$ cat src/rtl/imem_sync_if.sv
// Fetch and program-load bus for the synchronous instruction memory.
// master drives requests; slave returns the registered fetch result.
interface imem_sync_if #(
  parameter int CNT_W = 16
);
  logic             fetch_req;
  logic             stall;
  logic [31:0]      PC;
  logic             prog_mode;
  logic             prog_we;
  logic [31:0]      prog_addr;
  logic [31:0]      prog_data;
  logic [31:0]      instruction_code;
  logic             instr_valid;
  logic             fault;
  logic [CNT_W-1:0] fetch_count;

  modport master (
    output fetch_req, stall, PC,
    output prog_mode, prog_we,
    output prog_addr, prog_data,
    input  instruction_code,
    input  instr_valid, fault,
    input  fetch_count
  );

  modport slave (
    input  fetch_req, stall, PC,
    input  prog_mode, prog_we,
    input  prog_addr, prog_data,
    output instruction_code,
    output instr_valid, fault,
    output fetch_count
  );
endinterface

$ cat src/rtl/imem_sync.sv
// Instruction memory with registered 1-cycle fetch, program port,
// fault flagging and a saturating fetch counter.
module imem_sync #(
  parameter int DEPTH   = 64,
  parameter int PRELOAD = 1,
  parameter int CNT_W   = 16
) (
  input logic         clk,
  input logic         reset,
  imem_sync_if.slave  bus
);
  localparam int AW = $clog2(DEPTH);
  localparam logic [31:0] NOP = 32'h0000_0013;

  logic [31:0]      mem [DEPTH];
  logic [31:0]      code_q;
  logic             valid_q;
  logic             fault_q;
  logic [CNT_W-1:0] cnt_q;

  logic          accept;
  logic          rd_ok;
  logic          wr_ok;
  logic [AW-1:0] rd_idx;
  logic [AW-1:0] wr_idx;

  function automatic logic [31:0] boot_word(int i);
    logic [31:0] w;
    w = NOP;
    if (PRELOAD == 1) begin
      unique case (i)
        0: w = 32'h0094_0333;
        1: w = 32'h4139_03b3;
        2: w = 32'h017b_4e33;
        3: w = 32'h00f7_68b3;
        4: w = 32'h00d6_7fb3;
        5: w = 32'h019c_1eb3;
        6: w = 32'h01bd_5f33;
        default: w = NOP;
      endcase
    end
    return w;
  endfunction

  assign accept = bus.fetch_req
                & ~bus.stall
                & ~bus.prog_mode;
  assign rd_idx = bus.PC[AW+1:2];
  assign wr_idx = bus.prog_addr[AW+1:2];

  // Aligned and below 4*DEPTH: upper bits must all be zero.
  assign rd_ok = (bus.PC[1:0] == 2'b00)
               && (bus.PC[31:AW+2] == '0);
  assign wr_ok = bus.prog_mode & bus.prog_we
               && (bus.prog_addr[1:0] == 2'b00)
               && (bus.prog_addr[31:AW+2] == '0);

  always_ff @(posedge clk or posedge reset) begin
    if (reset) begin
      for (int i = 0; i < DEPTH; i++)
        mem[i] <= boot_word(i);
    end else if (wr_ok) begin
      mem[wr_idx] <= bus.prog_data;
    end
  end

  always_ff @(posedge clk or posedge reset) begin
    if (reset) begin
      code_q  <= NOP;
      valid_q <= 1'b0;
      fault_q <= 1'b0;
      cnt_q   <= '0;
    end else begin
      if (!bus.stall) begin
        if (accept && rd_ok) begin
          code_q  <= mem[rd_idx];
          valid_q <= 1'b1;
          fault_q <= 1'b0;
        end else if (accept) begin
          code_q  <= NOP;
          valid_q <= 1'b1;
          fault_q <= 1'b1;
        end else begin
          code_q  <= NOP;
          valid_q <= 1'b0;
          fault_q <= 1'b0;
        end
      end
      if (accept && (cnt_q != '1))
        cnt_q <= cnt_q + 1'b1;
    end
  end

  assign bus.instruction_code = code_q;
  assign bus.instr_valid      = valid_q;
  assign bus.fault            = fault_q;
  assign bus.fetch_count      = cnt_q;
endmodule

$ cat src/flat_wrapper.sv
// flat-port wrapper written by rule: the top's interface ports become plain ports
module imem_sync_flat 
#(
  parameter int DEPTH   = 64,
  parameter int PRELOAD = 1,
  parameter int CNT_W   = 16
)
  (clk, reset, bus_fetch_req, bus_stall, bus_PC, bus_prog_mode, bus_prog_we, bus_prog_addr, bus_prog_data, bus_instruction_code, bus_instr_valid, bus_fault, bus_fetch_count);
  imem_sync_if #(.CNT_W(CNT_W)) bus_i ();
  input logic clk;
  input logic reset;
  input wire logic [$bits(bus_i.fetch_req)-1:0] bus_fetch_req;
  input wire logic [$bits(bus_i.stall)-1:0] bus_stall;
  input wire logic [$bits(bus_i.PC)-1:0] bus_PC;
  input wire logic [$bits(bus_i.prog_mode)-1:0] bus_prog_mode;
  input wire logic [$bits(bus_i.prog_we)-1:0] bus_prog_we;
  input wire logic [$bits(bus_i.prog_addr)-1:0] bus_prog_addr;
  input wire logic [$bits(bus_i.prog_data)-1:0] bus_prog_data;
  output wire logic [$bits(bus_i.instruction_code)-1:0] bus_instruction_code;
  output wire logic [$bits(bus_i.instr_valid)-1:0] bus_instr_valid;
  output wire logic [$bits(bus_i.fault)-1:0] bus_fault;
  output wire logic [$bits(bus_i.fetch_count)-1:0] bus_fetch_count;
  assign bus_i.fetch_req = bus_fetch_req;
  assign bus_i.stall = bus_stall;
  assign bus_i.PC = bus_PC;
  assign bus_i.prog_mode = bus_prog_mode;
  assign bus_i.prog_we = bus_prog_we;
  assign bus_i.prog_addr = bus_prog_addr;
  assign bus_i.prog_data = bus_prog_data;
  assign bus_instruction_code = bus_i.instruction_code;
  assign bus_instr_valid = bus_i.instr_valid;
  assign bus_fault = bus_i.fault;
  assign bus_fetch_count = bus_i.fetch_count;
  imem_sync #(.DEPTH(DEPTH), .PRELOAD(PRELOAD), .CNT_W(CNT_W)) u_core (.clk(clk), .reset(reset), .bus(bus_i));
endmodule
$ cat config.mk
export PLATFORM = asap7
export DESIGN_NAME = imem_sync_flat
export DESIGN_NICKNAME = d
export VERILOG_FILES = /design/src/rtl/imem_sync_if.sv /design/src/rtl/imem_sync.sv /design/src/flat_wrapper.sv
export SDC_FILE = /design/constraint.sdc
export NUM_CORES = 2
export LEC_CHECK = 0
export ABC_AREA = 1
export BUFFER_PORTS_ARGS = -buffer_cell BUFx2_ASAP7_75t_R
export CAP_MARGIN = 20
export CORE_ASPECT_RATIO = 0.75
export CORE_UTILIZATION = 45
export CORNER = BC
export CTS_BUF_LIST = BUFx16f_ASAP7_75t_R
export CTS_CLUSTER_SIZE = 14
export DETAILED_ROUTE_END_ITERATION = 8
export MAX_ROUTING_LAYER = M5
export PLACE_DENSITY = 0.59
export SLEW_MARGIN = 10
export SYNTH_ARGS = -nofsm -noshare
export SYNTH_HDL_FRONTEND = slang
export SYNTH_SLANG_ARGS = --single-unit
$ cat constraint.sdc
# times in ps, capacitances in fF
create_clock -name clk -period 19010 [get_ports clk]
set_clock_uncertainty 15 [all_clocks]
set_input_delay 1901 -clock clk [delete_from_list [all_inputs] [get_ports clk]]
set_output_delay 1901 -clock clk [all_outputs]
set_load 0.5 [all_outputs]
==> After elaboration in Yosys (flattened, before gate mapping) <==
Cells that the tools add are included.
{ "op_classes": {"addsub": 1, "n_lt_le_gt_ge": 3, "eq_ne": 1, "mux": 10, "n_bitwise": 7, "n_reduce_logical": 10} }
{ "op_table": {"columns": ["cell", "n"], "rows": [
  ["$bwmux 2048", 1],
  ["$bmux 32 s6", 1],
  ["$demux 32 s6", 1],
  ["$mux 32", 4],
  ["$logic_not 24->1", 2],
  ["$add 16x1->16 const B", 1],
  ["$ne 16x16->1 const B", 1],
  ["$ge 7x7->1 const B", 2],
  ["$not 6->7", 2],
  ["$lt 7x1->1 const B", 1],
  ["$logic_and 1x1->1", 6],
  ["$logic_not 2->1", 2],
  ["$and 1x1->1", 3],
  ["$mux 1", 3],
  ["$not 1->1", 2]
]} }
{ "word_totals": {"ff_bits": 2098, "in_bits": 102, "out_inout_bits": 50, "elab_cells": 100} }

==> Depth between registers and ports, before layout <==
{ "depth": {"depth_word": 6, "ltp_mapped": 12, "ltp_nobuf": 9} }

==> Least setup slack after synthesis <==
Ideal clock, no wire load.
{ "synth_path": {"path_kind": "input port to flip-flop", "start": "in bus_PC[3]", "end": "reg u_core.code_q[16] (netlist: u_core.bus.instruction_code[16])", "setup_time_ps": 15.1, "arrival_ps": 2065.3, "required_time_ps": 18979.9, "slack_ps": 16914.7, "cell_stages": 10, "path_buffers": 4, "cell_sequence": "BUFx2 > BUFx2 > BUFx3 > BUFx2 > AOI211x1 > OAI21x1 > OAI21x1 > OAI21x1 > OAI21x1 > OAI21x1"} }
{ "synth_between": {"elab_chain_len": 5} }
{ "synth_rtl": {"columns": ["element", "line_no", "rtl"], "rows": [
  ["start, declared", "flat_wrapper.sv:14", "input wire logic [$bits(bus_i.PC)-1:0] bus_PC;"],
  ["$not 6->7 (implied by the code)", "imem_sync.sv:76", "code_q <= mem[rd_idx];"],
  ["$bmux 32 s6", "imem_sync.sv:76", null],
  ["$mux 32 (implied by the code) (2 in a row)", "imem_sync.sv:76", null],
  ["$mux 32", "imem_sync.sv:75", "if (accept && rd_ok) begin"],
  ["end signal, assigned", "imem_sync.sv:76", null],
  ["end, declared", "imem_sync.sv:16", "logic [31:0] code_q;"]
]} }
No other way between the ends. The select of a mux whose other input is x is not followed.
A chain may end at the register's enable or synchronous reset.

==> Worst setup path after layout <==
{ "layout_path": {"start": "in bus_prog_addr[13]", "end": "reg u_core.mem[40] (netlist bit)"} }
{ "layout_between": {"elab_chain_len": 2} }
{ "layout_rtl": {"columns": ["element", "line_no", "rtl"], "rows": [
  ["start, declared", "flat_wrapper.sv:17", "input wire logic [$bits(bus_i.prog_addr)-1:0] bus_prog_addr;"],
  ["$logic_not 24->1", "imem_sync.sv:56", "&& (bus.prog_addr[31:AW+2] == '0);"],
  ["$logic_and 1x1->1", "imem_sync.sv:56", null],
  ["end signal, assigned by index", "imem_sync.sv:61", "mem[i] <= boot_word(i);"],
  ["end signal, assigned by index", "imem_sync.sv:63", "mem[wr_idx] <= bus.prog_data;"],
  ["end, declared", "imem_sync.sv:15", "logic [31:0] mem [DEPTH];"]
]} }
No other way between the ends.

==> flow_metrics.py <==
metrics = {
    "cts": {
        "cts_hold_buf": 0,
        "cts_setup_buffers": 0,
        "htreeDepth": 4,
        "root_buffer": "BUFx16f",
        "insertion_delay_ps": 97,
        "cts.clk_slew.worst_paths_ps": 10,
        "cts_buffer_depth": 4,
        "cts_tree": "done",
        "cts.sinks": 2098,
        "cts_resized": 0,
        "cts_inserted_buffers": 171,
    },
    "grt": {
        "grt_overflow_total": 0,
        "grt_max_degree": 109,
        "grtUsageTotal_pct": 18.2,
        "grt_pass1_wl_um": 75200,
        "first_global_vias": 110964,
    },
    "routing": {
        "routed_wl_um": 52300,
        "routedWlPerCell_um": 3.40,
        "dr_total_vias": 133000,
        "avgViaCountPerCell": 8.65,
        "postRouteAntennaNets": 0,
        "first_pass_iters": 4,
        "drc_errors": 0,
        "drtIter0Drc": 2680,
    },
    "logic_synthesis": {
        "synth_comb_area_leader": "compound AO/OA/AOI/OAI gates",
        "seq_area_frac_synth_pct": 42.8,
        "synth.cell_area_mm2": 0.00186,
        "yosysTopAreaCell": "DFFASRHQNx1",
        "avgSynthCellArea_um2": 0.139,
        "synth.distinct_cells": 38,
        "yosys.area_share.simple_pct": 6.46,
        "synth_xor_xnor_area_share_pct": 0.0604,
        "synth_top_area_share_pct": 42.8,
        "netlist_instances": 13333,
        "synth_seq_cells": 2098,
        "synth_fa_ha_area_share_pct": 0,
        "synth_flop_cell": "DFFASRHQNx1",
        "ys_warn_count": 1,
        "synth_compound_area_share_pct": 39.7,
        "synth_area_leaders": "DFFASRHQNx1 43%, OAI21x1 30%, INVx1 5.1%",
        "synthArstFlopShare_pct": 100,
    },
    "timing": {
        "post-route-period-util_pct": 12.7,
        "tns_ps": 0,
        "finalWorstPathRequiredPeriod_ps": 2410,
        "hold_viol": 0,
        "drv_slew": 54,
        "tightest_slew_ps": 350,
        "rsz0062_at_grt": "no",
        "setup_ws_ps": 16600,
        "setup_viol": 0,
        "max-slew-margin-rel_pct": -9.50,
        "hold_ws_ps": 23.1,
        "max_freq_mhz": 415,
    },
    "min_path": {
        "hp-class": "reg -> reg",
    },
    "cells_and_area": {
        "fin_util_pct": 47.8,
        "fin_cells": 15371,
        "antenna_cells": 0,
        "drive_gt1_share_pct": 9.10,
        "synthToLayoutAreaGrowth_pct": 5.62,
        "finalInstanceArea_mm2": 0.00196,
        "nets": 14849,
    },
    "floorplanning": {
        "die-area_mm2": 0.00440,
        "die_w_um": 76.2,
        "die_y_um": 57.7,
        "boundaryPins": 152,
        "coreArea_mm2": 0.00411,
        "rows": 205,
        "initial_core_util_pct": 45.3,
    },
    "worst_setup_path": {
        "timing.critical_path.from_type": "input pin",
        "worstSetupPathType": "in -> reg",
        "cp.required_ps": 19071,
        "cp-end-kind": "flip-flop",
        "crit_fanout": 60,
        "arrival_ps": 2470,
    },
    "placed_design": {
        "dp_cells": 15185,
        "gp_congestion": 0.613,
        "post-dp-hpwl_um": 29600,
        "port_buffers": 151,
        "dpl-instance-area_mm2": 0.00190,
        "dp_slack_ps": 16562,
    },
    "pwr": {
        "powerDensity_mw_per_mm2": 145,
        "power.leakage_nw": 907,
        "vdd_drop_max_uv": 97.8,
        "power_uw": 286,
    },
    "run": {
        "max_cap_violations": 0,
    },
    "status": {
        "failed_checks": "max-slew violations",
        "status": "complete, but fails checks",
    },
}
[power by group]
group,total (mW),switching (mW),internal [mW]
clock,0.149,0.0649,0.0845
combinational,0.0452,0.0324,0.0122
sequential,0.0910,0.000295,0.0905
total,0.286,0.0976,0.187
[cells in the mapped netlist (7+ instances only)]
| cell type | n |
|---|---|
| NAND2x2 | 8 |
| AO21x1 | 857 |
| NAND3x1 | 18 |
| AOI211x1 | 62 |
| DFFASRHQNx1 | 2098 |
| XOR2x2 | 7 |
| NAND3x2 | 51 |
| AND3x1 | 46 |
| AND2x2 | 54 |
| BUFx6f | 70 |
| BUFx3 | 212 |
| BUFx5 | 16 |
| AOI22x1 | 64 |
| OA21x2 | 510 |
| AOI21x1 | 265 |
| NOR2x1 | 620 |
| BUFx4 | 21 |
| OR4x1 | 13 |
| AOI221x1 | 24 |
| OA211x2 | 9 |
| NAND2x1 | 400 |
| OAI22x1 | 7 |
| BUFx4f | 100 |
| INVx1 | 2157 |
| OAI21x1 | 4734 |
| BUFx2 | 882 |
[metal layers]
metal  vias to the layer above  track usage, %  wire length (um)
M1                       44094               -                 -
M5                           0            1.19               645
M3                        8804            27.8             25000
M6                           0               -                 0
M2                       79591            37.1             21000
M7                           -               -                 0
M4                         511            2.34              5630
[state kept, by name, indices dropped and copies added, names as in the netlist]
name	flops
u_core.mem	2048
u_core.bus.fetch_count	16
u_core.bus.instruction_code	32
u_core.bus.fault	1
u_core.bus.instr_valid	1
[logic make-up after synthesis]
| group | Yosys count |
|---|---|
| DFF | 2098 |
| other | 1 |
| and+or+nand+nor | 1223 |
| AOI/OAI and AO/OA | 6538 |
| buffers and inverters | 3466 |
| xor gates and xnor gates | 7 |
[path summary, 6_finish.rpt]
check / startpoint / slack, ps / end / cells past startpoint
worst min register to register: u_core.bus.fetch_count[15]$_DFFE_PP0P_ / 23 / u_core.bus.fetch_count[15]$_DFFE_PP0P_ / 1
worst max register to register: u_core.bus.fetch_count[0]$_DFFE_PP0P_ / 18743 / u_core.bus.fetch_count[1]$_DFFE_PP0P_ / 7
min in group asynchronous: reset / 1825 / u_core.bus.instr_valid$_DFFE_PP0N_ / 2
worst min-delay path: u_core.bus.fetch_count[15]$_DFFE_PP0P_ / 23 / u_core.bus.fetch_count[15]$_DFFE_PP0P_ / 1
worst max-delay path: bus_prog_addr[13] / 16600 / u_core.mem[40]$_DFFE_PP0P_ / 12
max in group asynchronous: reset / 16741 / u_core.mem[657]$_DFFE_PP0P_ / 6
[placed cells by master, fill, tap and decap left out, types with 2 or more instances in the layout]
| cell type | instances |
|---|---|
| AND3x1 | 46 |
| OAI21x1 | 4734 |
| AND2x2 | 54 |
| INVx6 | 2 |
| BUFx8 | 3 |
| AND4x1 | 4 |
| INVx3 | 12 |
| AO21x1 | 857 |
| AOI211x1 | 62 |
| INVx1 | 2112 |
| BUFx16f | 189 |
| AOI21x1 | 265 |
| XOR2x2 | 7 |
| BUFx6f | 80 |
| OA211x2 | 9 |
| NAND2x2 | 8 |
| BUFx2 | 146 |
| NOR2x2 | 3 |
| OA22x2 | 5 |
| INVx8 | 2 |
| OR4x1 | 13 |
| NOR3x2 | 2 |
| AOI221x1 | 24 |
| DFFASRHQNx1 | 2098 |
| NAND2x1 | 400 |
| TIEHIx1 | 2098 |
| OAI22x1 | 7 |
| NAND3x2 | 64 |
| NOR2x1 | 620 |
| INVx2 | 34 |
| BUFx3 | 208 |
| AOI22x1 | 64 |
| OA21x2 | 510 |
| NAND3x1 | 5 |
[worst max-delay path, stage by stage]
cell and delay, ps:
BUFx2 11, OR4x1 32, NOR2x1 11, NAND2x1 10, NOR2x2 36, NAND3x2 57, BUFx3 69, BUFx6f 44
BUFx3 58, BUFx3 61, OAI21x1 23, OAI21x1 13
[layout make-up]
cell class / instances / area, um^2
Tie cell: 2098 / 91.8
Timing Repair Buffer: 450 / 45.0
Tap cell: 617 / 18.0
Fill cell: 21486 / 2140
Multi-Input combinational cell: 7768 / 861
Inverter: 2160 / 95.5
Clock buffer: 177 / 56.8
Sequential cell: 2098 / 795
Clock inverter: 3 / 0.350
Note: power is estimated with default switching activity, not from simulation.
